## src/rtl/step_control_unit_if.sv

```systemverilog
// Datapath-facing bundle of the step controller: button, switch mode,
// current instruction in; decoded control lines, state and count out.
interface step_control_unit_if;
   logic        next_btn;
   logic        switch;
   logic [15:0] instruction;
   logic        writePc;
   logic        memToReg;
   logic        jumpEnable;
   logic        aluCtrl;
   logic        writeDst;
   logic        writeFromIns;
   logic        writeMemory;
   logic        writeReg;
   logic        next;
   logic [1:0]  state;
   logic [7:0]  retired;

   modport master (
      output next_btn, switch, instruction,
      input  writePc, memToReg, jumpEnable, aluCtrl, writeDst,
      input  writeFromIns, writeMemory, writeReg, next, state, retired
   );

   modport slave (
      input  next_btn, switch, instruction,
      output writePc, memToReg, jumpEnable, aluCtrl, writeDst,
      output writeFromIns, writeMemory, writeReg, next, state, retired
   );
endinterface

```

## src/rtl/step_control_unit.sv

```systemverilog
// Single-step sequencer: debounced NEXT press runs one instruction
// through IDLE -> DECODE -> EXEC, with a sticky HALT on opcode 111.
module step_control_unit #(
   parameter int DEBOUNCE_CYCLES = 4,
   parameter int CNT_W           = 20
) (
   input logic                clk,
   input logic                reset,
   step_control_unit_if.slave bus
);
   typedef enum logic [1:0] {
      S_IDLE   = 2'b00,
      S_DECODE = 2'b01,
      S_EXEC   = 2'b10,
      S_HALT   = 2'b11
   } state_t;

   localparam logic [CNT_W-1:0] CNT_MAX = CNT_W'(DEBOUNCE_CYCLES - 1);

   logic             sync1_q, sync2_q, sync_prev_q;
   logic             stable_q, stable_d;
   logic             stable_dly_q;
   logic [CNT_W-1:0] cnt_q, cnt_d;
   state_t           state_q, state_d;
   logic [15:0]      ir_q, ir_d;
   logic [7:0]       retired_q, retired_d;
   logic             step_req;

   // Count only while the synchronised level differs from the accepted
   // level and has not moved since the previous cycle.
   always_comb begin
      cnt_d    = cnt_q;
      stable_d = stable_q;
      if (sync2_q == stable_q || sync2_q != sync_prev_q) begin
         cnt_d = '0;
      end else if (cnt_q == CNT_MAX) begin
         stable_d = sync2_q;
         cnt_d    = '0;
      end else begin
         cnt_d = cnt_q + 1'b1;
      end
   end

   assign step_req = stable_q & ~stable_dly_q;

   always_comb begin
      state_d   = state_q;
      ir_d      = ir_q;
      retired_d = retired_q;
      unique case (state_q)
         S_IDLE: begin
            if (step_req) begin
               ir_d    = bus.instruction;
               state_d = S_DECODE;
            end
         end
         S_DECODE: begin
            state_d = (ir_q[15:13] == 3'b111) ? S_HALT : S_EXEC;
         end
         S_EXEC: begin
            retired_d = retired_q + 8'd1;
            state_d   = S_IDLE;
         end
         S_HALT: begin
            state_d = S_HALT;
         end
      endcase
   end

   always_ff @(posedge clk or posedge reset) begin
      if (reset) begin
         sync1_q      <= 1'b0;
         sync2_q      <= 1'b0;
         sync_prev_q  <= 1'b0;
         stable_q     <= 1'b0;
         stable_dly_q <= 1'b0;
         cnt_q        <= '0;
         state_q      <= S_IDLE;
         ir_q         <= '0;
         retired_q    <= '0;
      end else begin
         sync1_q      <= bus.next_btn;
         sync2_q      <= sync1_q;
         sync_prev_q  <= sync2_q;
         stable_q     <= stable_d;
         stable_dly_q <= stable_q;
         cnt_q        <= cnt_d;
         state_q      <= state_d;
         ir_q         <= ir_d;
         retired_q    <= retired_d;
      end
   end

   logic wr_reg, wr_mem, mem2reg, dst, alu, from_ins, jmp;

   always_comb begin
      wr_reg   = 1'b0;
      wr_mem   = 1'b0;
      mem2reg  = 1'b0;
      dst      = 1'b0;
      alu      = 1'b0;
      from_ins = 1'b0;
      jmp      = 1'b0;
      unique case (ir_q[15:13])
         3'b000: begin wr_reg = 1'b1; mem2reg = 1'b1; dst = 1'b1; end
         3'b001: begin wr_mem = 1'b1; dst = 1'b1; end
         3'b010: begin wr_reg = 1'b1; end
         3'b011: begin wr_reg = 1'b1; alu = 1'b1; end
         3'b100: begin wr_mem = 1'b1; from_ins = 1'b1; dst = 1'b1; end
         3'b101: begin wr_reg = 1'b1; from_ins = 1'b1; dst = 1'b1; end
         3'b110: begin jmp = 1'b1; alu = 1'b1; end
         3'b111: begin end
      endcase
   end

   logic lvl_en, exec;
   assign lvl_en = (state_q == S_DECODE) || (state_q == S_EXEC);
   assign exec   = (state_q == S_EXEC);

   assign bus.memToReg     = lvl_en & mem2reg;
   assign bus.writeDst     = lvl_en & dst;
   assign bus.aluCtrl      = lvl_en & alu;
   assign bus.writeFromIns = lvl_en & from_ins;
   assign bus.jumpEnable   = lvl_en & jmp;
   assign bus.writeReg     = exec & wr_reg;
   assign bus.writeMemory  = exec & wr_mem;
   assign bus.writePc      = exec & ~bus.switch;
   assign bus.next         = exec & ~bus.switch;
   assign bus.state        = state_q;
   assign bus.retired      = retired_q;
endmodule
```

## src/flat_wrapper.sv

```systemverilog
// flat-port wrapper written by rule: the top's interface ports become plain ports
module step_control_unit_flat 
#(
   parameter int DEBOUNCE_CYCLES = 4,
   parameter int CNT_W           = 20
)
  (clk, reset, bus_next_btn, bus_switch, bus_instruction, bus_writePc, bus_memToReg, bus_jumpEnable, bus_aluCtrl, bus_writeDst, bus_writeFromIns, bus_writeMemory, bus_writeReg, bus_next, bus_state, bus_retired);
  step_control_unit_if bus_i ();
  input logic clk;
  input logic reset;
  input wire logic [$bits(bus_i.next_btn)-1:0] bus_next_btn;
  input wire logic [$bits(bus_i.switch)-1:0] bus_switch;
  input wire logic [$bits(bus_i.instruction)-1:0] bus_instruction;
  output wire logic [$bits(bus_i.writePc)-1:0] bus_writePc;
  output wire logic [$bits(bus_i.memToReg)-1:0] bus_memToReg;
  output wire logic [$bits(bus_i.jumpEnable)-1:0] bus_jumpEnable;
  output wire logic [$bits(bus_i.aluCtrl)-1:0] bus_aluCtrl;
  output wire logic [$bits(bus_i.writeDst)-1:0] bus_writeDst;
  output wire logic [$bits(bus_i.writeFromIns)-1:0] bus_writeFromIns;
  output wire logic [$bits(bus_i.writeMemory)-1:0] bus_writeMemory;
  output wire logic [$bits(bus_i.writeReg)-1:0] bus_writeReg;
  output wire logic [$bits(bus_i.next)-1:0] bus_next;
  output wire logic [$bits(bus_i.state)-1:0] bus_state;
  output wire logic [$bits(bus_i.retired)-1:0] bus_retired;
  assign bus_i.next_btn = bus_next_btn;
  assign bus_i.switch = bus_switch;
  assign bus_i.instruction = bus_instruction;
  assign bus_writePc = bus_i.writePc;
  assign bus_memToReg = bus_i.memToReg;
  assign bus_jumpEnable = bus_i.jumpEnable;
  assign bus_aluCtrl = bus_i.aluCtrl;
  assign bus_writeDst = bus_i.writeDst;
  assign bus_writeFromIns = bus_i.writeFromIns;
  assign bus_writeMemory = bus_i.writeMemory;
  assign bus_writeReg = bus_i.writeReg;
  assign bus_next = bus_i.next;
  assign bus_state = bus_i.state;
  assign bus_retired = bus_i.retired;
  step_control_unit #(.DEBOUNCE_CYCLES(DEBOUNCE_CYCLES), .CNT_W(CNT_W)) u_core (.clk(clk), .reset(reset), .bus(bus_i));
endmodule
```

## config.mk

```make
export PLATFORM = asap7
export DESIGN_NAME = step_control_unit_flat
export DESIGN_NICKNAME = d
export VERILOG_FILES = /design/src/rtl/step_control_unit_if.sv /design/src/rtl/step_control_unit.sv /design/src/flat_wrapper.sv
export SDC_FILE = /design/constraint.sdc
export NUM_CORES = 1
export LEC_CHECK = 0
export BUFFER_PORTS_ARGS = -buffer_cell BUFx2_ASAP7_75t_R
export CAP_MARGIN = 20
export CORE_ASPECT_RATIO = 0.75
export CORE_MARGIN = 2
export CORE_UTILIZATION = 60
export CORNER = WC
export CTS_BUF_LIST = BUFx8_ASAP7_75t_R
export CTS_CLUSTER_DIAMETER = 25
export DETAILED_ROUTE_END_ITERATION = 7
export PLACE_DENSITY_LB_ADDON = 0.12
export SLEW_MARGIN = 15
export SYNTH_ARGS = -nofsm -noshare
export SYNTH_HDL_FRONTEND = slang
export SYNTH_SLANG_ARGS = --single-unit
```

## constraint.sdc

```tcl
# times in ps, capacitances in fF
create_clock -name clk -period 1055 [get_ports clk]
set_input_delay 158.25 -clock clk [delete_from_list [all_inputs] [get_ports clk]]
set_output_delay 158.25 -clock clk [all_outputs]
set_load 2 [all_outputs]
```

==> After elaboration in Yosys (flattened, before gate mapping) <==
Cells that the tools add are included.
{ "word_totals": {"ram_bits": 0, "out_inout_bits": 19, "latch_bits": 0, "reg_bits": 51, "mem_count": 0, "wordCells": 60, "romBits": 0, "input_bits": 20} }
{ "op_classes": {"n_mul": 0, "n_mux": 12, "add_sub_neg": 2, "eq_ne": 14, "shifts": 0, "n_lt_le_gt_ge": 0, "div_mod_pow": 0, "n_reduce_logical": 11, "bitwise": 12} }
{ "ops": {"columns": ["op", "count"], "rows": [
  ["$mux 20", 2],
  ["$add 20x1->20 const B", 1],
  ["$eq 20x2->1 const B", 1],
  ["$eq 3x3->1 const B", 4],
  ["$and 1x1->1", 9],
  ["$add 8x1->8 const B", 1],
  ["$mux 1", 8],
  ["$pmux 2 s4", 1],
  ["$reduce_or 4->1", 2],
  ["$eq 3x2->1 const B", 2],
  ["$reduce_or 2->1", 3],
  ["$eq 2x2->1 const B", 2],
  ["$reduce_and 2->1", 2],
  ["$eq 3x1->1 const B", 1],
  ["$logic_not 3->1", 1],
  ["$not 1->1", 3],
  ["$eq 2x1->1 const B", 1],
  ["$logic_not 2->1", 1],
  ["$logic_or 1x1->1", 2],
  ["$mux 2", 1],
  ["$ne 2x1->1 const B", 1],
  ["$eq 1x1->1", 1],
  ["$ne 1x1->1", 1]
]} }

==> Longest topological paths before layout <==
Gate-level depths: netlist of the first run.
{ "depth": {"ltp_word": 4, "depth_mapped": 7, "ltp_nobuf": 4} }

==> Least setup slack after synthesis of the first run <==
Ideal clock, no wire load.
{ "synth_path": {"kind": "register to register", "startpoint": "register u_core.cnt_q[0]", "endpoint": "register u_core.cnt_q[18]", "required_ps": 1022.5, "period_less_slack_ps": 434.6, "stages_incl_launch_ff": 8, "setup_slack_ps": 620.4, "arrival_time_ps": 402.2, "path_cell_list": "DFFASRHQNx1 -> OR5x1 -> BUFx6f -> OR4x1 -> BUFx6f -> OAI21x1 -> OA211x2 -> BUFx6f"} }
{ "synth_via": {"elab_chain_len": 3, "elab_cells_between_ends": 4, "cone_classes": "add/sub (1); eq/ne (1); mux (2)"} }
{ "synth_rtl": {"columns": ["element", "line_no", "rtl"], "rows": [
  ["start, declared", "step_control_unit.sv:23", "logic [CNT_W-1:0] cnt_q, cnt_d;"],
  ["start signal, assigned", "step_control_unit.sv:87", "cnt_q <= cnt_d;"],
  ["$add 20x1->20 or $eq 20x2->1 (tied branches)", "step_control_unit.sv:40, step_control_unit.sv:36", null],
  ["$mux 20 (*)", "step_control_unit.sv:36", "end else if (cnt_q == CNT_MAX) begin"],
  ["$mux 20 (*)", "step_control_unit.sv:34", "if (sync2_q == stable_q || sync2_q != sync_prev_q) begin"],
  ["named net u_core.cnt_d[18]", "step_control_unit.sv:23", null]
]} }
Mark *: on every way through the listed nets, which the timed path passes. The rest lies on a longest branch.
A chain may end at the register's enable or synchronous reset.

==> Final worst setup path of the first run <==
{ "layout_path": {"startpoint": "register u_core.state_q[0], in the netlist u_core.bus.state[0]", "endpoint": "output port bus_memToReg"} }
{ "layout_via": {"elab_chain_len": 3, "elab_cells_between_ends": 4, "cone_classes": "eq/ne (2); bitwise (1); reduce/logical (1)"} }
{ "layout_rtl": {"columns": ["element", "line_no", "rtl"], "rows": [
  ["start, declared", "step_control_unit.sv:24", "state_t state_q, state_d;"],
  ["start signal, assigned", "step_control_unit.sv:88", "state_q <= state_d;"],
  ["$eq 2x1->1 or $eq 2x2->1 (tied branches)", "step_control_unit.sv:117", "assign lvl_en = (state_q == S_DECODE) || (state_q == S_EXEC);"],
  ["$logic_or 1x1->1 (*)", "step_control_unit.sv:117", null],
  ["$and 1x1->1 (*)", "step_control_unit.sv:120", "assign bus.memToReg = lvl_en & mem2reg;"],
  ["end, declared", "flat_wrapper.sv:15", "output wire logic [$bits(bus_i.memToReg)-1:0] bus_memToReg;"]
]} }
Every way passes the cells marked *; elsewhere a longest branch is shown, timed or not.

==> impl_metrics.toml, run 1 <==
[die]
die_area_um2 = 119.8
design.core.area_um2 = 45.01
ioPinCount = 39
dieHeight_um = 9.993
die_width_um = 11.99
initial_core_util = 0.6385
row_count = 21

[clock_tree]
clock_path_buffers = 2
cts_tree = "built"
post_cts_resized = 0
clk_pin_slew_ps = 22
postCtsSetupBuffers = 0
cts_buffers = 5
hold_buffers = 0
root_buffer = "BUFx8"
insertion_delay_ps = 67
h-tree-depth = 2
clkSinkCount = 38

[detailed_routing]
drc = 0
route.antenna.remaining_nets = 0
dr.pass1.iters = 2
wl_per_cell_um = 1.725
wl_m2_um = 179
vias = 1906
m4_length_um = 39
drt_iter0_drc = 65
wirelength_um = 490
viasPerCell = 6.711
dr_wl_m3_um = 252

[yosys]
synth_area_um2 = 28.74
synth_ff_type = "DFFASRHQNx1"
synth_compound_area_frac = 0.1076
synth_xor_area_frac = 0.06697
synth_warnings = 1
synth_comb_area_leader = "simple AND/OR/NAND/NOR gates"
synthArstFlopShare = 1.000
synthAdderAreaFrac = 0
avgSynthCellArea_um2 = 0.1545
syn_inst = 186
synth-simple-area-share = 0.2451
synth_seq_cells = 38
synth_cell_types = 33
ys_seq_area_frac = 0.5013

[place]
pre_cts_ws_ps = 598.4
numPortBuffers = 25
dpl.hpwl_um = 374
place_congestion = 0.5742

[run]
maxCapViolCount = 0

[critical_path]
rr_startpoint = "u_core.cnt_q[0]"
r2r_slack_ps = 595
cp_max_fo = 6
worstPathArrival_ps = 375
crit_required_ps = 897
worstSetupEndpointType = "primary output"
critPathKind = "flip-flop to primary output"
r2r_end = "u_core.cnt_q[19]"
ff2ff_path_depth = 4
cp-start-kind = "flip-flop"

[grt]
grt_max_degree = 39
track_usage = 0.04931
grt_pass1_vias = 1684
overflow = 0
grt_pass1_wl_um = 780

[final_layout]
drive_gt1_frac = 0.2851
layout_common_cells = "DFFASRHQNx1, TIEHIx1, BUFx2, INVx1, OR3x1"
nets = 261
final-seq-area_um2 = 14.41
nFillCells = 235
fin_util = 0.7376
area_growth_pct = 15.53
antenna_cells = 0
multi_input_area_um2 = 12.06

[sta]
finalHoldWorstSlack_ps = 69.72
max_freq_mhz = 1876
slew_headroom = 0.2117
worst_pin_slew_ps = 252.3
drv_slew = 0
timing.final.crit_share = 0.5053
finalSetupViolations = 0
rsz0062_at_grt = "false"
final_hold_viol_count = 0
post-route-min-period_ps = 533.1
finClkSkew_ps = 3.256
fin_tns_setup_ps = 0
worst_slack_ps = 521.9

[min_path]
hold_path_end = "u_core.sync2_q"
hp-class = "flip-flop to flip-flop"
hold_start = "u_core.sync1_q"
holdPathStages = 1

[run_status]
status = "completed"

[pwr]
p_leak_nw = 344.7
powerDensity_nw_per_um2 = 2111
finalPower_uw = 70.09
peakVddDrop_v = 0.001063
[cells by family after synthesis]
family,count (synthesis)
AND/OR/NAND/NOR,74
flip-flops,38
other,1
AO/OA/AOI/OAI,25
XOR/XNOR,12
buffers and inverters,36
[metal layers]
metal,global-route usage,vias to the layer above,share of wire
M5,0.01450,0,0.037
M1,-,697,-
M2,0.1047,1072,0.37
M3,0.1021,113,0.51
M6,0,0,0
M7,0,-,0
M4,0.01789,24,0.080
[cell usage after synthesis, types with 2 or more instances]
library cell / number / area share
OAI21x1: 10 / 0.041
OR5x1: 3 / 0.012
AO31x2: 2 / 0.016
OR4x1: 5 / 0.018
XOR2x2: 4 / 0.022
BUFx6f: 3 / 0.015
BUFx2: 10 / 0.025
AO21x1: 2 / 0.0061
INVx1: 21 / 0.032
OA211x2: 5 / 0.020
AND4x1: 4 / 0.014
AND5x1: 2 / 0.0081
AND2x2: 6 / 0.018
OR3x1: 17 / 0.052
OA21x2: 3 / 0.011
NOR2x1: 2 / 0.0061
NAND2x1: 12 / 0.037
DFFASRHQNx1: 38 / 0.50
AND3x1: 13 / 0.040
OR2x4: 2 / 0.0081
OR2x2: 3 / 0.0091
XNOR2x2: 8 / 0.045
[worst max-delay path, stage by stage (launching register included)]
cell and delay, ps:
DFFASRHQNx1 125, XOR2x2 73, AND2x2 36, AND3x1 38, BUFx2 35
[how the worst max path moves through the flow]
stage                            end                start  slack, ps  depth (start not counted)
global route            bus_memToReg  u_core.bus.state[0]        515                          4
floorplan           u_core.cnt_q[18]      u_core.cnt_q[0]        620                          7
CTS                     bus_memToReg  u_core.bus.state[0]        523                          4
finish                  bus_memToReg  u_core.bus.state[0]        522                          4
detailed placement      bus_memToReg  u_core.bus.state[0]        598                          4
global placement    u_core.cnt_q[19]      u_core.cnt_q[0]        602                          4
[final cells by class]
type | instances | area share
sequential | 38 | 0.4339
multi-input combinational | 111 | 0.3632
timing repair buffer | 25 | 0.05490
tie | 38 | 0.05007
tap | 42 | 0.03689
inverter | 22 | 0.02986
clock buffer | 5 | 0.02635
clock inverter | 3 | 0.004831
[through the flow]
stage / instance area, um^2 / cells
after floorplan: 30.36 / 223
after global placement: 32.16 / 276
after detailed placement: 32.16 / 276
after CTS: 33.20 / 284
after global routing: 33.20 / 284
final: 33.20 / 284
[power breakdown]
group          total (mW)  switching [mW]  internal, mW
Combinational      0.0153         0.00737       0.00764
Clock              0.0242          0.0110        0.0132
Sequential         0.0307         0.00422        0.0264
Total              0.0701          0.0226        0.0472
[flip-flops by register name, summed over array words and instances, names as in the netlist]
register / cells
u_core.ir_q: 3
u_core.sync1_q: 1
u_core.sync_prev_q: 1
u_core.bus.retired: 8
u_core.bus.state: 2
u_core.stable_q: 1
u_core.sync2_q: 1
u_core.stable_dly_q: 1
u_core.cnt_q: 20
No activity file was read; power rests on OpenSTA's default activity.
==> inputs of run 2 (changes only) <==
--- a/config.mk
+++ b/config.mk
@@ -9,7 +9,7 @@
 export CAP_MARGIN = 20
 export CORE_ASPECT_RATIO = 0.75
 export CORE_MARGIN = 2
-export CORE_UTILIZATION = 60
+export CORE_UTILIZATION = 52
 export CORNER = WC
 export CTS_BUF_LIST = BUFx8_ASAP7_75t_R
 export CTS_CLUSTER_DIAMETER = 25
==> constraint.sdc (replaced) <==
# times in ps, capacitances in fF
create_clock -name clk -period 430 [get_ports clk]
set_input_delay 64.5 -clock clk [delete_from_list [all_inputs] [get_ports clk]]
set_output_delay 64.5 -clock clk [all_outputs]
set_load 2 [all_outputs]
==> run 2 against run 1 <==
Against the previous run:
- worst setup slack worse by 510 ps
- critical path type unchanged
- sequential power up 140%
- cell area up 4.2%
- largest power group unchanged
- critical endpoint unchanged
- combinational power up 140%
- worst hold slack worse by 46 ps
- sequential share of layout area down 1.8 points
==> impl_metrics.toml, run 2 (synthesis results as in run 1) <==
[critical_path]
crit_path_top_delay_cell = "DFFASRHQNx1"
cp_cell_sequence = "XOR2x2 > AND2x2 > AND3x1 > BUFx2"
cp-start-kind = "flip-flop"
worstPathArrival_ps = 352
cp_max_fo = 5
setup.worst_path.start = "u_core.bus.state[1]"
critPathMaxStageDelay_ps = 114
worstSetupEndpointType = "primary output"
critPathKind = "flip-flop to primary output"
crit_required_ps = 366
rr_startpoint = "u_core.cnt_q[2]"

[final_layout]
fin_util = 0.6530
antenna_cells = 0
largest_reg_flops = 20
drive_gt1_frac = 0.3333
area_growth_pct = 20.40
top_register = "u_core.cnt_q"
final_common_cell = "BUFx2"
layout_common_cells = "BUFx2, DFFASRHQNx1, TIEHIx1, INVx1, OR3x1"
nets = 277

[die]
design.core.area_um2 = 52.98
dieHeight_um = 10.44
row_count = 23
die_width_um = 12.58
initial_core_util = 0.5424
ioPinCount = 39
die_area_um2 = 131.4

[sta]
finalSetupViolations = 0
slew_headroom = 0.2252
worst_pin_slew_ps = 247.9
finClkSkew_ps = 2.856
worst_slack_ps = 13.79
timing.final.crit_share = 0.9679
post-route-min-period_ps = 416.2
final_hold_viol_count = 0
rsz0062_at_grt = "false"
max_freq_mhz = 2403
drv_slew = 0

[run]
maxCapViolCount = 0

[detailed_routing]
wirelength_um = 469
viasPerCell = 6.069
drc = 0
wl_per_cell_um = 1.543
drt_iter0_drc = 61
route.antenna.remaining_nets = 0
vias = 1845
dr.pass1.iters = 4

[grt]
grt_max_degree = 39
grt_pass1_vias = 1660
track_usage = 0.04526
overflow = 0
grt_pass1_wl_um = 784

[place]
numPortBuffers = 25
pre_cts_ws_ps = 31.50
dpl.hpwl_um = 363
place_congestion = 0.5519

[min_path]
hold_start = "bus_next_btn"
hp-class = "input port to flip-flop"

[clock_tree]
cts_tree = "built"
clk_pin_slew_ps = 22
cts_buffers = 5
h-tree-depth = 2
insertion_delay_ps = 67
clkSinkCount = 38
clock_path_buffers = 2
root_buffer = "BUFx8"

[run_status]
status = "completed"

[pwr]
peakVddDrop_v = 0.002990
p_leak_nw = 370.8
powerDensity_nw_per_um2 = 5088
[run 2: worst paths after layout]
kind	depth (start not counted)	slack [ps]	end
setup / recovery	4	14	bus_memToReg
hold / removal	2	24	u_core.sync1_q
setup reg to reg	5	31	u_core.cnt_q[9]
hold reg to reg	1	70	u_core.sync2_q
max in group asynchronous	2	317	u_core.ir_q[15]
min in group asynchronous	2	58	u_core.bus.retired[1]
[run 2: cell type report]
| type | count | area [um^2] |
|---|---|---|
| Clock inverter | 2 | 0.1021 |
| Tap cell | 46 | 1.341 |
| Sequential cell | 38 | 14.41 |
| Clock buffer | 6 | 1.050 |
| Timing Repair Buffer | 41 | 2.989 |
| Multi-Input combinational cell | 111 | 12.06 |
| Tie cell | 38 | 1.662 |
| Inverter | 22 | 0.9914 |
| Fill cell | 287 | 18.39 |
[run 2: critical path: cells and delay by family, from the launching register on]
family	cells	cell delay, ps
buf+inv	1	33
xor+xnor	1	68
flops	1	114
simple gates	2	69
[run 2: what timing repair did]
item	4_1_cts	5_1_grt
hold buffers	1	0
endpoints found under the hold margin	1	0
gates cloned	0	0
setup buffers	1	0
pin swaps	0	1
resized for setup	1	0
endpoints found under the setup margin	1	1
[run 2: per-stage QoR]
step	area, um^2	TNS [ps]	hold WS, ps	total power, mW	std cells
2_1_floorplan	30.36	-4.642	45.64	0.1070	223
3_3_place_gp	33.37	0	67.80	0.1133	295
3_5_place_dp	33.37	0	70.04	0.1136	295
5_1_grt	34.60	0	21.87	0.1841	304
6_report	34.60	0	24.14	0.1760	304
4_1_cts	34.69	0	23.26	0.1775	305
[run 2: where the power goes]
group	switching [mW]	internal (mW)
Combinational	0.0181	0.0191
Clock	0.0260	0.0378
Sequential	0.0100	0.0647
[run 2: metal layers]
metal | routed length, um | global-route usage | vias to the layer above
M3 | 201 | 0.07477 | 99
M7 | 0 | 0 | -
M6 | 0 | 0 | 0
M4 | 38 | 0.01838 | 23
M1 | - | - | 729
M2 | 212 | 0.1148 | 994
M5 | 16 | 0.01487 | 0
